## src/rtl/wb_stage.sv

```systemverilog
// rtl/wb_stage.sv - MEM/WB pipeline register with load formatting and retire counter
//
// Purpose: captures the MEM-stage instruction on each rising edge, formats load
// data (byte/halfword extraction with sign or zero extension, big-endian lanes),
// drives the register file write port, flags misaligned loads and counts
// retired instructions. Every output is a flop output.
//
// Ports:
//   clk_i, rst_i          clock, asynchronous active-high reset
//   stall_i, flush_i      either one forces a bubble into WB
//   mem_valid_d           MEM stage holds a real instruction
//   mem_reg_write_d       instruction writes a GPR
//   mem_mem_to_reg_d      1 = load data, 0 = ALU result
//   mem_load_type_d       000 LW, 001 LH, 010 LHU, 011 LB, 100 LBU, others LW
//   mem_byte_off_d        load address bits [1:0]
//   mem_alu_result_d      ALU result
//   mem_load_data_d       raw aligned word from data memory
//   mem_dest_d            destination register
//   write_q               register file write enable
//   write_addr_q          register file write address
//   write_data_q          register file write data
//   wb_valid_q            valid, non-faulting instruction in WB
//   misalign_q            one-cycle pulse for a load with an illegal offset
//   retire_cnt_q          retired-instruction count (wraps)
module wb_stage #(
  parameter int WIDTH     = 32,
  parameter int R_WIDTH   = 5,
  parameter int CNT_WIDTH = 32
) (
  input  logic                 clk_i,
  input  logic                 rst_i,
  input  logic                 stall_i,
  input  logic                 flush_i,
  input  logic                 mem_valid_d,
  input  logic                 mem_reg_write_d,
  input  logic                 mem_mem_to_reg_d,
  input  logic [2:0]           mem_load_type_d,
  input  logic [1:0]           mem_byte_off_d,
  input  logic [WIDTH-1:0]     mem_alu_result_d,
  input  logic [WIDTH-1:0]     mem_load_data_d,
  input  logic [R_WIDTH-1:0]   mem_dest_d,
  output logic                 write_q,
  output logic [R_WIDTH-1:0]   write_addr_q,
  output logic [WIDTH-1:0]     write_data_q,
  output logic                 wb_valid_q,
  output logic                 misalign_q,
  output logic [CNT_WIDTH-1:0] retire_cnt_q
);

  localparam logic [2:0] LT_LH  = 3'b001;
  localparam logic [2:0] LT_LHU = 3'b010;
  localparam logic [2:0] LT_LB  = 3'b011;
  localparam logic [2:0] LT_LBU = 3'b100;

  logic             take;
  logic             misalign_c;
  logic [7:0]       byte_sel;
  logic [15:0]      half_sel;
  logic [WIDTH-1:0] load_fmt;
  logic [WIDTH-1:0] wdata_c;

  // A bubble is captured whenever the MEM slot is empty, stalled or killed.
  assign take = mem_valid_d & ~stall_i & ~flush_i;

  // Big-endian lanes: offset 0 is the most significant byte of the word.
  always_comb begin
    byte_sel = '0;
    case (mem_byte_off_d)
      2'd0:    byte_sel = mem_load_data_d[WIDTH-1  -: 8];
      2'd1:    byte_sel = mem_load_data_d[WIDTH-9  -: 8];
      2'd2:    byte_sel = mem_load_data_d[WIDTH-17 -: 8];
      default: byte_sel = mem_load_data_d[WIDTH-25 -: 8];
    endcase
  end

  // Only offsets 0 and 2 are legal for halfwords, so bit 1 picks the half.
  assign half_sel = mem_byte_off_d[1] ? mem_load_data_d[WIDTH-17 -: 16]
                                      : mem_load_data_d[WIDTH-1  -: 16];

  always_comb begin
    load_fmt   = mem_load_data_d;
    misalign_c = 1'b0;
    case (mem_load_type_d)
      LT_LH: begin
        load_fmt   = {{(WIDTH-16){half_sel[15]}}, half_sel};
        misalign_c = mem_byte_off_d[0];
      end
      LT_LHU: begin
        load_fmt   = {{(WIDTH-16){1'b0}}, half_sel};
        misalign_c = mem_byte_off_d[0];
      end
      LT_LB: begin
        load_fmt = {{(WIDTH-8){byte_sel[7]}}, byte_sel};
      end
      LT_LBU: begin
        load_fmt = {{(WIDTH-8){1'b0}}, byte_sel};
      end
      default: begin
        // LW and the unused encodings: whole word, offset 0 only.
        load_fmt   = mem_load_data_d;
        misalign_c = (mem_byte_off_d != 2'd0);
      end
    endcase
    // ALU results never fault, regardless of stale load_type/byte_off.
    if (!mem_mem_to_reg_d) begin
      misalign_c = 1'b0;
    end
  end

  assign wdata_c = mem_mem_to_reg_d ? load_fmt : mem_alu_result_d;

  always_ff @(posedge clk_i or posedge rst_i) begin
    if (rst_i) begin
      write_q      <= 1'b0;
      write_addr_q <= '0;
      write_data_q <= '0;
      wb_valid_q   <= 1'b0;
      misalign_q   <= 1'b0;
      retire_cnt_q <= '0;
    end else if (!take) begin
      write_q      <= 1'b0;
      write_addr_q <= '0;
      write_data_q <= '0;
      wb_valid_q   <= 1'b0;
      misalign_q   <= 1'b0;
    end else begin
      // r0 is hardwired to zero, so a write to it is never requested.
      write_q      <= mem_reg_write_d & (mem_dest_d != '0) & ~misalign_c;
      write_addr_q <= mem_dest_d;
      write_data_q <= wdata_c;
      wb_valid_q   <= ~misalign_c;
      misalign_q   <= misalign_c;
      if (!misalign_c) begin
        retire_cnt_q <= retire_cnt_q + {{(CNT_WIDTH-1){1'b0}}, 1'b1};
      end
    end
  end

endmodule

```

## config.mk

```make
export PLATFORM = asap7
export DESIGN_NAME = wb_stage
export DESIGN_NICKNAME = d
export VERILOG_FILES = /design/src/rtl/wb_stage.sv
export SDC_FILE = /design/constraint.sdc
export NUM_CORES = 1
export LEC_CHECK = 0
export BUFFER_PORTS_ARGS = -buffer_cell BUFx2_ASAP7_75t_R
export CORE_UTILIZATION = 40
export CORNER = TC
export CTS_CLUSTER_DIAMETER = 5
export DETAILED_ROUTE_END_ITERATION = 8
export GPL_TIMING_DRIVEN = 0
export MAX_ROUTING_LAYER = M5
export PLACE_DENSITY = 0.66
export RECOVER_POWER = 50
export SLEW_MARGIN = 30
export SYNTH_ARGS = -nofsm -noshare
export SYNTH_HDL_FRONTEND = slang
export SYNTH_SLANG_ARGS = --single-unit
```

## constraint.sdc

```tcl
# times in ps, capacitances in fF
create_clock -name clk_i -period 430 [get_ports clk_i]
set_input_delay 64.5 -clock clk_i [delete_from_list [all_inputs] [get_ports clk_i]]
set_output_delay 64.5 -clock clk_i [all_outputs]
set_load 2 [all_outputs]
```

Yosys cells after proc, flatten, opt, wreduce, memory -nomap -nowiden

Cells that the tools add are included.

Mux-type cells: 11
Bitwise operators: 7
Add/subtract/negate cells: 1
Reduce and logical (&&, ||, !) cells: 6
Equality and inequality tests: 6

Operator list:

| cell                                                             | number |
|---|---|
| 32-bit case mux with 4 select lines                              | 1 |
| 32-bit two-way mux                                               | 2 |
| 32-bit by 1-bit adder with 32-bit output (second input constant) | 1 |
| 8-bit case mux with 3 select lines                               | 1 |
| 16-bit two-way mux                                               | 1 |
| 3-bit by 2-bit == test with 1-bit output (second input constant) | 2 |
| 5-bit two-way mux                                                | 1 |
| 5-bit nonzero test                                               | 1 |
| 1-bit AND                                                        | 4 |
| 1-bit two-way mux                                                | 4 |
| 2-bit OR reduction                                               | 2 |
| 3-bit by 1-bit == test with 1-bit output (second input constant) | 1 |
| 3-bit == test (second input constant)                            | 1 |
| 1-bit inverter                                                   | 3 |
| 2-bit by 1-bit == test with 1-bit output (second input constant) | 1 |
| 2-bit == test (second input constant)                            | 1 |
| 2-bit logical NOT                                                | 1 |
| 1-bit case mux with 2 select lines                               | 1 |
| 2-bit AND reduction                                              | 1 |
| 2-bit nonzero test                                               | 1 |

Word-level logic and storage cells: 37
Output and inout port bits: 72
Flip-flop bits (word level): 72
Input port bits: 81

Depth between registers and ports, before layout

Gate-level depths: netlist of the first run.

Depth in word-level cells: 7
Mapped depth: 7
Gate-level depth less buffers: 6

Worst setup path after synthesis of the first run

No wires, ideal clock.

Path kind: register to register
From: register retire_cnt_q[8]
To: register retire_cnt_q[29]
Buffers on the path: 0
Data required time: 403.5 ps
Setup slack: 115.6 ps
Setup time: 26.5 ps
Stages on the path, launching flop included: 6
Clock period less this slack: 314.4 ps
Arrival: 287.9 ps
Cell sequence: DFFASRHQNx1 -> OR4x1 -> OR4x1 -> OR4x2 -> OR5x1 -> XNOR2x1

Cells in the longest elaborated chain, start to end: 1

RTL lines:

| item                                     | line | text |
|---|---|---|
| from (decl)                              | 47   | `output logic [CNT_WIDTH-1:0] retire_cnt_q` |
| from (signal assigned)                   | 134  | `retire_cnt_q <= retire_cnt_q + {{(CNT_WIDTH-1){1'b0}}, 1'b1};` |
| 32-bit by 1-bit adder with 32-bit output | 134  |  |

No other way between the ends.
A chain may end at the register's enable or synchronous reset.

Final worst setup path of the first run

Same ends and word-level chain as after synthesis.

==> results of run 1 <==
-- logic make-up after synthesis --
group / Yosys count / share of synthesized area, %
compound gates: 130 / 23.7
other cells: 1 / 0.0726
flops: 72 / 45.3
xor+xnor: 28 / 7.60
buf+inv: 101 / 8.47
simple gates: 95 / 14.8
-- registers in the layout, summed over array words and instances, names as in the netlist --
register and cells:
misalign_q 1, write_q 1, write_addr_q 5, write_data_q 32, retire_cnt_q 32, wb_valid_q 1
-- critical path, stage by stage, from the launching register on --
cell,delay [ps]
DFFASRHQNx1,82
OR4x1,51
OR4x1,50
OR4x2,60
OR5x1,56
XNOR2x1,15
-- cell usage after synthesis (4+ instances only) --
| cell | count | area, sq um |
|---|---|---|
| AND2x2 | 38 | 3.32 |
| AND3x1 | 6 | 0.525 |
| AO21x1 | 37 | 3.24 |
| AO221x1 | 15 | 2.19 |
| BUFx2 | 19 | 1.39 |
| DFFASRHQNx1 | 72 | 27.3 |
| INVx1 | 79 | 3.46 |
| OA211x2 | 8 | 0.933 |
| OA21x2 | 57 | 5.82 |
| OAI21x1 | 4 | 0.467 |
| OR2x2 | 5 | 0.437 |
| OR3x1 | 16 | 1.40 |
| OR4x1 | 13 | 1.33 |
| OR5x1 | 6 | 0.700 |
| XNOR2x1 | 6 | 1.05 |
| XNOR2x2 | 21 | 3.37 |
-- routing by layer --
| layer | up-vias | GRT usage (%) | wire length, microns |
|---|---|---|---|
| M7 | - | - | 0 |
| M1 | 1822 | - | - |
| M4 | 83 | 2.77 | 161 |
| M6 | 0 | - | 0 |
| M2 | 2541 | 20.1 | 532 |
| M3 | 399 | 17.8 | 710 |
| M5 | 0 | 3.59 | 65 |
-- cell usage in the layout, fill, tap and decap left out, types with 2 or more instances in the layout --
cell type,instances
OR3x1,16
OR4x1,13
OAI21x1,4
OA21x2,57
AO221x1,15
AND2x2,38
OA211x2,8
TIEHIx1,72
XNOR2x1,6
AO31x2,2
NOR2x1,3
OR5x1,6
OR2x2,5
AO21x1,37
DFFASRHQNx1,72
AND3x1,6
AOI21x1,2
INVx1,81
AO211x2,3
AND4x1,3
NOR3x1,2
BUFx2,174
BUFx4,9
XNOR2x2,21
-- worst paths after layout --
path                                  start          endpoint  slack (ps)  cells after the start
max                         retire_cnt_q[8]  retire_cnt_q[29]          93                      5
min                         mem_reg_write_d           write_q          15                      2
max reg2reg                 retire_cnt_q[8]  retire_cnt_q[29]          93                      5
min reg2reg                retire_cnt_q[15]  retire_cnt_q[15]          61                      1
max in group asynchronous             rst_i  write_data_q[19]         261                      3
min in group asynchronous             rst_i  retire_cnt_q[28]          38                      2
-- report_power, final --
part / internal (mW) / switching (mW)
logic: 0.0593 / 0.0620
clock network: 0.0618 / 0.0628
registers: 0.149 / 0.0106
-- stage by stage --
stage	util, %	instances
3_3_place_gp	51.9	738
2_1_floorplan	-	498
5_1_grt	53.0	754
3_5_place_dp	52.3	740
4_1_cts	53.4	754
6_report	53.0	754
-- area by class of cell --
type | count | share of cell area [%]
tie | 72 | 4.01
clock buffer | 14 | 1.93
multi-input combinational | 253 | 35.4
buffer | 20 | 1.95
tap | 90 | 3.34
timing repair buffer | 152 | 14.1
inverter | 81 | 4.51
sequential | 72 | 34.7
==> results.ini, run 1 <==
[status]
outcome = complete, no violations

[finish]
final_area_sq_um = 78.6
fin_nets = 742
final_layout_size_suffix_gt1_share_pct = 48.6
diodes = 0
fillers = 855
areaGrowthSynthToFinish_pct = 30.4
multi_input_area_sq_um = 27.8
area.sequential_sq_um = 27.3

[power_and_ir_drop]
vdd_drop_max_uv = 1320
power_density_nw_per_um2 = 5160
power_mw = 0.405
p_leak_nw = 59.6

[clock_tree]
cts_root_buf = BUFx4
clk_latency_ps = 63
cts_tree = built
cts_hold_buf = 0
clkTransAtPathRegs_ps = 22
cts_buffer_depth = 2
cts.sinks = 72
h-tree-depth = 3
cts_setup_buffers = 0
cts_made_buffers = 9
cts_resized = 0

[floorplan]
start_util_pct = 40.6
die_h_microns = 14.3
die_w_microns = 14.3
coreArea_sq_um = 148
ios = 153
rows = 45
die_area_sq_um = 204

[sta]
slew_viol_final = 0
fin_ws_ps = 93.4
setup_viol = 0
worst_pin_slew_ps = 162
finalHoldViolCount = 0
relSlewSlack_pct = 49.4
min_period_over_period_pct = 78.3
finalSetupTns_ps = 0
fin_crit_ps = 337
clock.fmax_mhz = 2970
rsz0062_at_grt = no
hold_ws_ps = 14.7
skew_ps = 3.70

[logic_synthesis]
ys.flop_type = DFFASRHQNx1
synth.distinct_cells = 31
synth_area_sq_um = 60.3
postSynth.asyncResetShare_pct = 100
ys_ff_latch = 72
ys_warn_count = 1
syn_inst = 427
yosysSeqAreaShare_pct = 45.3
syn_avg_cell_area_sq_um = 0.141

[grt]
grt_pass1_wl_microns = 2350
grt_pass1_vias = 4689
gr-usage-all-layers_pct = 11.8
grt_max_degree = 30
grt.overflow.total = 0

[detailed_routing]
vias_per_cell = 6.43
drt-pass1-iter-count = 4
vias = 4845
wl_per_cell_microns = 1.95
drt_iter0_markers = 101
wl_microns = 1470
drcViolationCount = 0
antenna_left = 0

[placement]
post_dp_cell_area_sq_um = 77.6
port_buffers = 150
dp_hpwl_microns = 1210
place_ws_ps = 96.6
gp_congestion = 0.618

[worst_hold_path]
hold_path.class = in2reg

[run]
drv_cap = 0

[worst_setup_path]
cp_max_fo = 7
path_class = reg2reg
critPathRequiredTime_ps = 475
start_kind = flop
arrival_ps = 381
cp-end-kind = flop

No activity file was read; power rests on OpenSTA's default activity.
==> run 2, diff against run 1 <==
--- a/config.mk
+++ b/config.mk
@@ -5,6 +5,7 @@
 export SDC_FILE = /design/constraint.sdc
 export NUM_CORES = 1
 export LEC_CHECK = 0
+export ABC_AREA = 1
 export BUFFER_PORTS_ARGS = -buffer_cell BUFx2_ASAP7_75t_R
 export CORE_UTILIZATION = 40
 export CORNER = TC
@@ -12,7 +13,6 @@
 export DETAILED_ROUTE_END_ITERATION = 8
 export GPL_TIMING_DRIVEN = 0
 export MAX_ROUTING_LAYER = M5
-export PLACE_DENSITY = 0.66
 export RECOVER_POWER = 50
 export SLEW_MARGIN = 30
 export SYNTH_ARGS = -nofsm -noshare
==> constraint.sdc (replaced) <==
# times in ps, capacitances in fF
create_clock -name clk_i -period 310 [get_ports clk_i]
set_input_delay 46.5 -clock clk_i [delete_from_list [all_inputs] [get_ports clk_i]]
set_output_delay 46.5 -clock clk_i [all_outputs]
set_load 2 [all_outputs]
==> results.ini, run 2 <==
[status]
outcome = complete, no violations

[worst_setup_path]
start_kind = flop
reg2reg_depth = 8  ; +3
path_depth = 8  ; +3
cp_top_family = simple AND/OR/NAND/NOR gates
critical_path.max_stage_delay_ps = 72  ; -10 ps
cpMostUsedCell = NAND2x2
path_class = reg2reg
path_cells = NOR2x1 > NAND2x2 > NOR2x1 > NAND2x2 > NOR2x1 > XOR2x2 > NAND2x2 > NAND2x2
cp_slowest_cell = DFFASRHQNx1
cp-end-kind = flop
cp_max_fo = 5  ; -2
critPathRequiredTime_ps = 357  ; -118 ps
arrival_ps = 344  ; -37 ps
crit_buf_inv = 0  ; unchanged

[finish]
top_regs = retire_cnt_q x32, write_data_q x32, write_addr_q x5
area.sequential_sq_um = 27.3  ; unchanged
final_cells = 1011  ; +34%
final_area_sq_um = 107  ; +36%
diodes = 0  ; unchanged
fin_util_pct = 51.5  ; -1.5 points
fillers = 1194  ; +40%
final_layout_size_suffix_gt1_share_pct = 41.0  ; -7.7 points
fin_nets = 981  ; +32%
mostFrequentLayoutCells = BUFx2 (220), INVx1 (95), NOR2x1 (76)
multi_input_area_sq_um = 49.1  ; +77%
final_common_cell = BUFx2
areaGrowthSynthToFinish_pct = 26.6

[sta]
fin_ws_ps = 13.0  ; -80.4 ps
skew_ps = 4.75  ; +1.05 ps
clock.fmax_mhz = 3370  ; +13%
min_period_over_period_pct = 95.8  ; +18 points
relSlewSlack_pct = 42.0  ; -7.4 points
slew_viol_final = 0  ; unchanged
setup_viol = 0  ; unchanged
worst_pin_slew_ps = 186  ; +23.7 ps
finalSetupTns_ps = 0  ; unchanged
fin_crit_ps = 297  ; -39.6 ps
rsz0062_at_grt = no
finalHoldViolCount = 0  ; unchanged

[clock_tree]
cts_buffer_depth = 2  ; unchanged
clkTransAtPathRegs_ps = 25  ; +3 ps
cts_tree = built
cts.sinks = 72  ; unchanged
h-tree-depth = 3  ; unchanged
cts_made_buffers = 9  ; unchanged
cts_root_buf = BUFx4
clk_latency_ps = 65  ; +2 ps

[logic_synthesis]
yosysSeqAreaShare_pct = 32.4  ; -13 points
yosysTopAreaCell = DFFASRHQNx1
syn_avg_cell_area_sq_um = 0.136  ; -3.8%
ys.flop_type = DFFASRHQNx1
yosys-top-cells-count = INVx1 (93), NOR2x1 (78), DFFASRHQNx1 (72), OAI21x1 (72), NAND2x2 (60)
synth.distinct_cells = 29  ; -6.5%
postSynth.asyncResetShare_pct = 100  ; unchanged
ys_warn_count = 1  ; unchanged
ys_ff_latch = 72  ; unchanged
post-synth-top-area-fraction_pct = 32.4  ; -13 points
synth_area_sq_um = 84.2  ; +40%
syn_inst = 620  ; +45%
synth_most_common_cell = INVx1
synthTopCellsByArea = DFFASRHQNx1 (32%), NAND2x2 (10%), OAI21x1 (10%), NOR2x1 (8.1%), AOI21x1 (7.6%)

[placement]
gp_congestion = 0.627  ; +1.4%
place_ws_ps = -28.2  ; -125 ps
post_dp_cell_area_sq_um = 102  ; +31%
dp_hpwl_microns = 1650  ; +36%
port_buffers = 147  ; -2.0%
place_inst = 946  ; +28%

[detailed_routing]
drt-pass1-iter-count = 3  ; -1
antenna_left = 0  ; unchanged
drcViolationCount = 0  ; unchanged
wl_microns = 2010  ; +37%
wl_per_cell_microns = 1.99  ; +2.2%
wl_m2_microns = 755  ; +42%
vias_per_cell = 6.19  ; -3.7%
wl_m4_microns = 162  ; +0.62%
drt_iter0_markers = 71  ; -30%
vias = 6256  ; +29%
m3_length_microns = 992  ; +40%

[grt]
grt_max_degree = 31  ; +3.3%
grt.overflow.total = 0  ; unchanged
grt_pass1_vias = 6205  ; +32%
grt_pass1_wl_microns = 3110  ; +32%
gr-usage-all-layers_pct = 12.0  ; +0.25 points

[floorplan]
ios = 153  ; unchanged
die_h_microns = 16.5  ; +16%
rows = 53  ; +18%
coreArea_sq_um = 207  ; +40%
die_w_microns = 16.5  ; +16%
start_util_pct = 40.6  ; about the same
die_area_sq_um = 272  ; +34%

[worst_hold_path]
min_path_cells = 3  ; +1
hold_path.class = in2reg

[power_and_ir_drop]
vdd_drop_max_uv = 2030  ; +53%
power_density_nw_per_um2 = 5490  ; +6.4%
p_leak_nw = 78.1  ; +31%

[run]
drv_cap = 0  ; unchanged

-- run 2: cell types whose count changed in the layout (fill, tap and decap cells not counted), moves of 28 or more --
cell | previous run | this run
NOR2x1 | 3 | 76
OA21x2 | 57 | 0
AOI21x1 | 2 | 55
XOR2x2 | 1 | 32
NAND2x1 | 0 | 54
BUFx2 | 174 | 220
AND2x2 | 38 | 10
NAND2x2 | 0 | 62
OAI21x1 | 4 | 72
-- run 2: cells by family (layout without fill, tap and decap cells) --
kind of cell	after synthesis	count (layout)	share of synthesized area (%)
AO/OA/AOI/OAI	160	160	22.1
XOR/XNOR	32	32	6.10
buffers and inverters	130	344	9.41
flip-flops	72	72	32.4
other	1	72	0.0520
AND/OR/NAND/NOR	225	225	29.9
-- run 2: worst min-delay path: stages --
cell and delay, ps:
BUFx2 17, AOI22x1 12, AOI21x1 10
-- run 2: area by class of cell --
class                   instances  area share, %
well taps                     106           2.90
tie cells                      72           2.95
inverters                     100           4.32
clock buffers                  10           1.03
plain buffers                  30           3.02
multi-input cells             417           46.1
clock inverters                 6          0.492
flip-flops and latches         72           25.6
repair buffers                198           13.6
-- run 2: layer usage --
metal	share of wire (%)	global-route usage (%)
M5	5.2	3.45
M3	49	18.7
M2	37	20.3
M7	0	-
M4	8.0	2.65
M6	0	-
-- run 2: metrics by stage --
step | hold slack (ps) | power (mW)
floorplan | 53.0 | 0.341
global placement | 72.1 | 0.390
detailed placement | 63.6 | 0.395
CTS | 0.0773 | 0.590
global route | 0.173 | 0.609
finish | 4.63 | 0.585
-- run 2: path summary, 6_finish.rpt --
kind	from	slack [ps]	to
max	retire_cnt_q[1]	13	retire_cnt_q[29]
max in group asynchronous	rst_i	47	retire_cnt_q[19]
max reg2reg	retire_cnt_q[1]	13	retire_cnt_q[29]
min	mem_load_data_d[3]	5	write_data_q[3]
min in group asynchronous	rst_i	36	retire_cnt_q[1]
min reg2reg	retire_cnt_q[31]	75	retire_cnt_q[31]
-- run 2: report_power, final --
part | internal (mW) | total, mW | switching, mW
Combinational | 0.0865 | 0.215 | 0.128
Sequential | 0.177 | 0.186 | 0.00931
Clock | 0.0728 | 0.185 | 0.112
Total | 0.336 | 0.585 | 0.249
-- run 2: what timing repair did --
action                                 4_1_cts  5_1_grt
gates resized for setup                      2        2
endpoints found under the hold margin       53       13
hold buffers                                35       13
setup endpoints to repair                    8        4
setup buffers                                1        0
==> run 3, diff against run 2 <==
--- a/config.mk
+++ b/config.mk
@@ -7,12 +7,15 @@
 export LEC_CHECK = 0
 export ABC_AREA = 1
 export BUFFER_PORTS_ARGS = -buffer_cell BUFx2_ASAP7_75t_R
+export CELL_PAD_IN_SITES_DETAIL_PLACEMENT = 0
+export CELL_PAD_IN_SITES_GLOBAL_PLACEMENT = 1
 export CORE_UTILIZATION = 40
 export CORNER = TC
 export CTS_CLUSTER_DIAMETER = 5
 export DETAILED_ROUTE_END_ITERATION = 8
 export GPL_TIMING_DRIVEN = 0
 export MAX_ROUTING_LAYER = M5
+export PLACE_DENSITY_LB_ADDON = 0.1
 export RECOVER_POWER = 50
 export SLEW_MARGIN = 30
 export SYNTH_ARGS = -nofsm -noshare
==> results.ini, run 3 (synthesis results as in run 2) <==
[power_and_ir_drop]
vdd_drop_max_uv = 2150  ; +6.2%
swShare_pct = 40.8  ; -1.7 points
comb_power_share_pct = 36.1  ; -0.6 points
intPower_mw = 0.345  ; +2.8%
clkPwrFrac_pct = 31.7  ; about the same
p_leak_nw = 76.4  ; -2.1%
power_density_nw_per_um2 = 5570  ; +1.5%
switchingPower_mw = 0.238  ; -4.3%
power_mw = 0.584  ; -0.23%
pwr-share-seq_pct = 32.2  ; +0.4 points

[placement]
port_buffers = 147  ; unchanged
place_inst = 946  ; unchanged
gp_congestion = 0.622  ; -0.80%
dp_hpwl_microns = 1650  ; +0.22%

[detailed_routing]
wl_microns = 1980  ; -1.6%
vias = 6075  ; -2.9%
drcViolationCount = 0  ; unchanged
drt-pass1-iter-count = 4  ; +1
drt_iter0_markers = 82  ; +15%
antenna_left = 0  ; unchanged
vias_per_cell = 6.18  ; -0.13%
wl_m2_microns = 837  ; +11%
m3_length_microns = 900  ; -9.3%
wl_m4_microns = 163  ; +0.62%
wl_per_cell_microns = 2.02  ; +1.2%

[finish]
top_regs = retire_cnt_q x32, write_data_q x32, write_addr_q x5
final_layout_size_suffix_gt1_share_pct = 39.6  ; -1.4 points
fin_nets = 954  ; -2.8%
diodes = 0  ; unchanged
mostFrequentLayoutCells = BUFx2 (195), INVx1 (94), NOR2x1 (74)
areaGrowthSynthToFinish_pct = 24.5
final_common_cell = BUFx2
final_cells = 983  ; -2.8%

[worst_setup_path]
start_kind = flop
path_cells = NOR2x1 > NAND2x1 > NOR2x2 > NAND2x1 > NOR2x1 > XOR2x2 > NAND2x1 > NAND2x1
reg2reg_depth = 8  ; unchanged
critical_path.max_stage_delay_ps = 87  ; +15 ps
cp_top_family = simple AND/OR/NAND/NOR gates
path_class = reg2reg
cp_slowest_cell = DFFASRHQNx1
critPathRequiredTime_ps = 357  ; about the same
cp-end-kind = flop
cpMostUsedCell = NAND2x1
crit_buf_inv = 0  ; unchanged
path_depth = 8  ; unchanged
arrival_ps = 347  ; +3 ps
cp_max_fo = 5  ; unchanged

[floorplan]
ios = 153  ; unchanged
rows = 53  ; unchanged
die_area_sq_um = 272  ; unchanged
start_util_pct = 40.6  ; unchanged
die_w_microns = 16.5  ; unchanged
coreArea_sq_um = 207  ; unchanged
die_h_microns = 16.5  ; unchanged

[run]
drv_cap = 0  ; unchanged

[worst_hold_path]
min_path_cells = 3  ; unchanged
hold_path.class = in2reg

[grt]
grt_pass1_wl_microns = 3120  ; +0.16%
grt.overflow.total = 0  ; unchanged
grt_pass1_vias = 5996  ; -3.4%
grt_max_degree = 33  ; +6.5%
gr-usage-all-layers_pct = 12.0  ; -0.017 points

[status]
outcome = complete, no violations

[clock_tree]
clkTransAtPathRegs_ps = 26  ; about the same
cts_made_buffers = 9  ; unchanged
cts_tree = built
cts.sinks = 72  ; unchanged
cts_buffer_depth = 2  ; unchanged
cts_root_buf = BUFx4
h-tree-depth = 3  ; unchanged
clk_latency_ps = 64  ; about the same

[sta]
relSlewSlack_pct = 40.7  ; -1.3 points
setup_viol = 0  ; unchanged
clock.fmax_mhz = 3330  ; -1.1%
skew_ps = 4.77  ; +0.0257 ps
min_period_over_period_pct = 96.8  ; +1.0 points
fin_crit_ps = 300  ; +3.21 ps
rsz0062_at_grt = yes
slew_viol_final = 0  ; unchanged
finalHoldViolCount = 0  ; unchanged
worst_pin_slew_ps = 190  ; +4.10 ps

-- run 3: changes by cell type in the layout (fill, tap and decap cells not counted), sizes merged --
cell  previous run  this run
BUF            238       214
INV            106       102
-- run 3: worst paths after layout --
| path | startpoint | end | slack [ps] |
|---|---|---|---|
| min in group asynchronous | rst_i | wb_valid_q | 39 |
| max in group asynchronous | rst_i | write_data_q[18] | 49 |
| hold reg to reg | retire_cnt_q[31] | retire_cnt_q[31] | 74 |
| hold / removal | mem_alu_result_d[8] | write_data_q[8] | 2 |
| setup / recovery | retire_cnt_q[4] | retire_cnt_q[28] | 10 |
| setup reg to reg | retire_cnt_q[4] | retire_cnt_q[28] | 10 |
-- run 3: routing by layer --
layer  global-route usage (%)  vias to the layer above  part of all wire, %
M7                          -                        -                    0
M3                       17.2                      325                   45
M2                       22.2                     3306                   42
M4                       2.84                       89                  8.2
M5                       2.93                        0                  4.0
M6                          -                        0                    0
M1                          -                     2355                    -
-- run 3: cell type report --
class	count	area (sq um)
buffer	30	3.22
clock buffer	13	1.44
clock inverter	2	0.160
fill	1201	102
inverter	100	4.65
multi-input combinational	417	49.3
sequential	72	27.3
tap	106	3.09
tie	72	3.15
timing repair buffer	171	12.5
-- run 3: worst min-delay path: stages --
cell and delay [ps]:
BUFx2 16, OAI21x1 12, AOI21x1 10
-- run 3: what timing repair did --
item / 4_1_cts / 5_1_grt
pin swaps: 0 / 2
resized for setup: 2 / 5
hold buffers: 13 / 8
gates cloned: 0 / 0
setup buffers: 1 / 0
endpoints found under the hold margin: 32 / 8
setup endpoints to repair: 10 / 4
-- run 3: power by group through the flow --
stage / clock network, mW / registers [mW] / logic, mW
2_1_floorplan: 0 / 0.191 / 0.149
3_3_place_gp: 0 / 0.194 / 0.197
3_5_place_dp: 0 / 0.194 / 0.202
4_1_cts: 0.189 / 0.187 / 0.211
5_1_grt: 0.199 / 0.189 / 0.222
6_report: 0.185 / 0.188 / 0.211
-- run 3: metrics by stage --
stage / hold slack (ps) / setup slack [ps] / TNS [ps] / utilization [%] / instance area (sq um)
floorplan: 53.0 / 13.2 / 0 / - / 87.3
global placement: 72.6 / -31.0 / -489 / 48.8 / 101
detailed placement: 65.2 / -31.4 / -146 / 49.1 / 102
CTS: 0.0428 / -0.824 / -0.824 / 50.5 / 105
global route: -0.0493 / -1.35 / -1.35 / 50.6 / 105
finish: 2.34 / 9.83 / 0 / 50.6 / 105
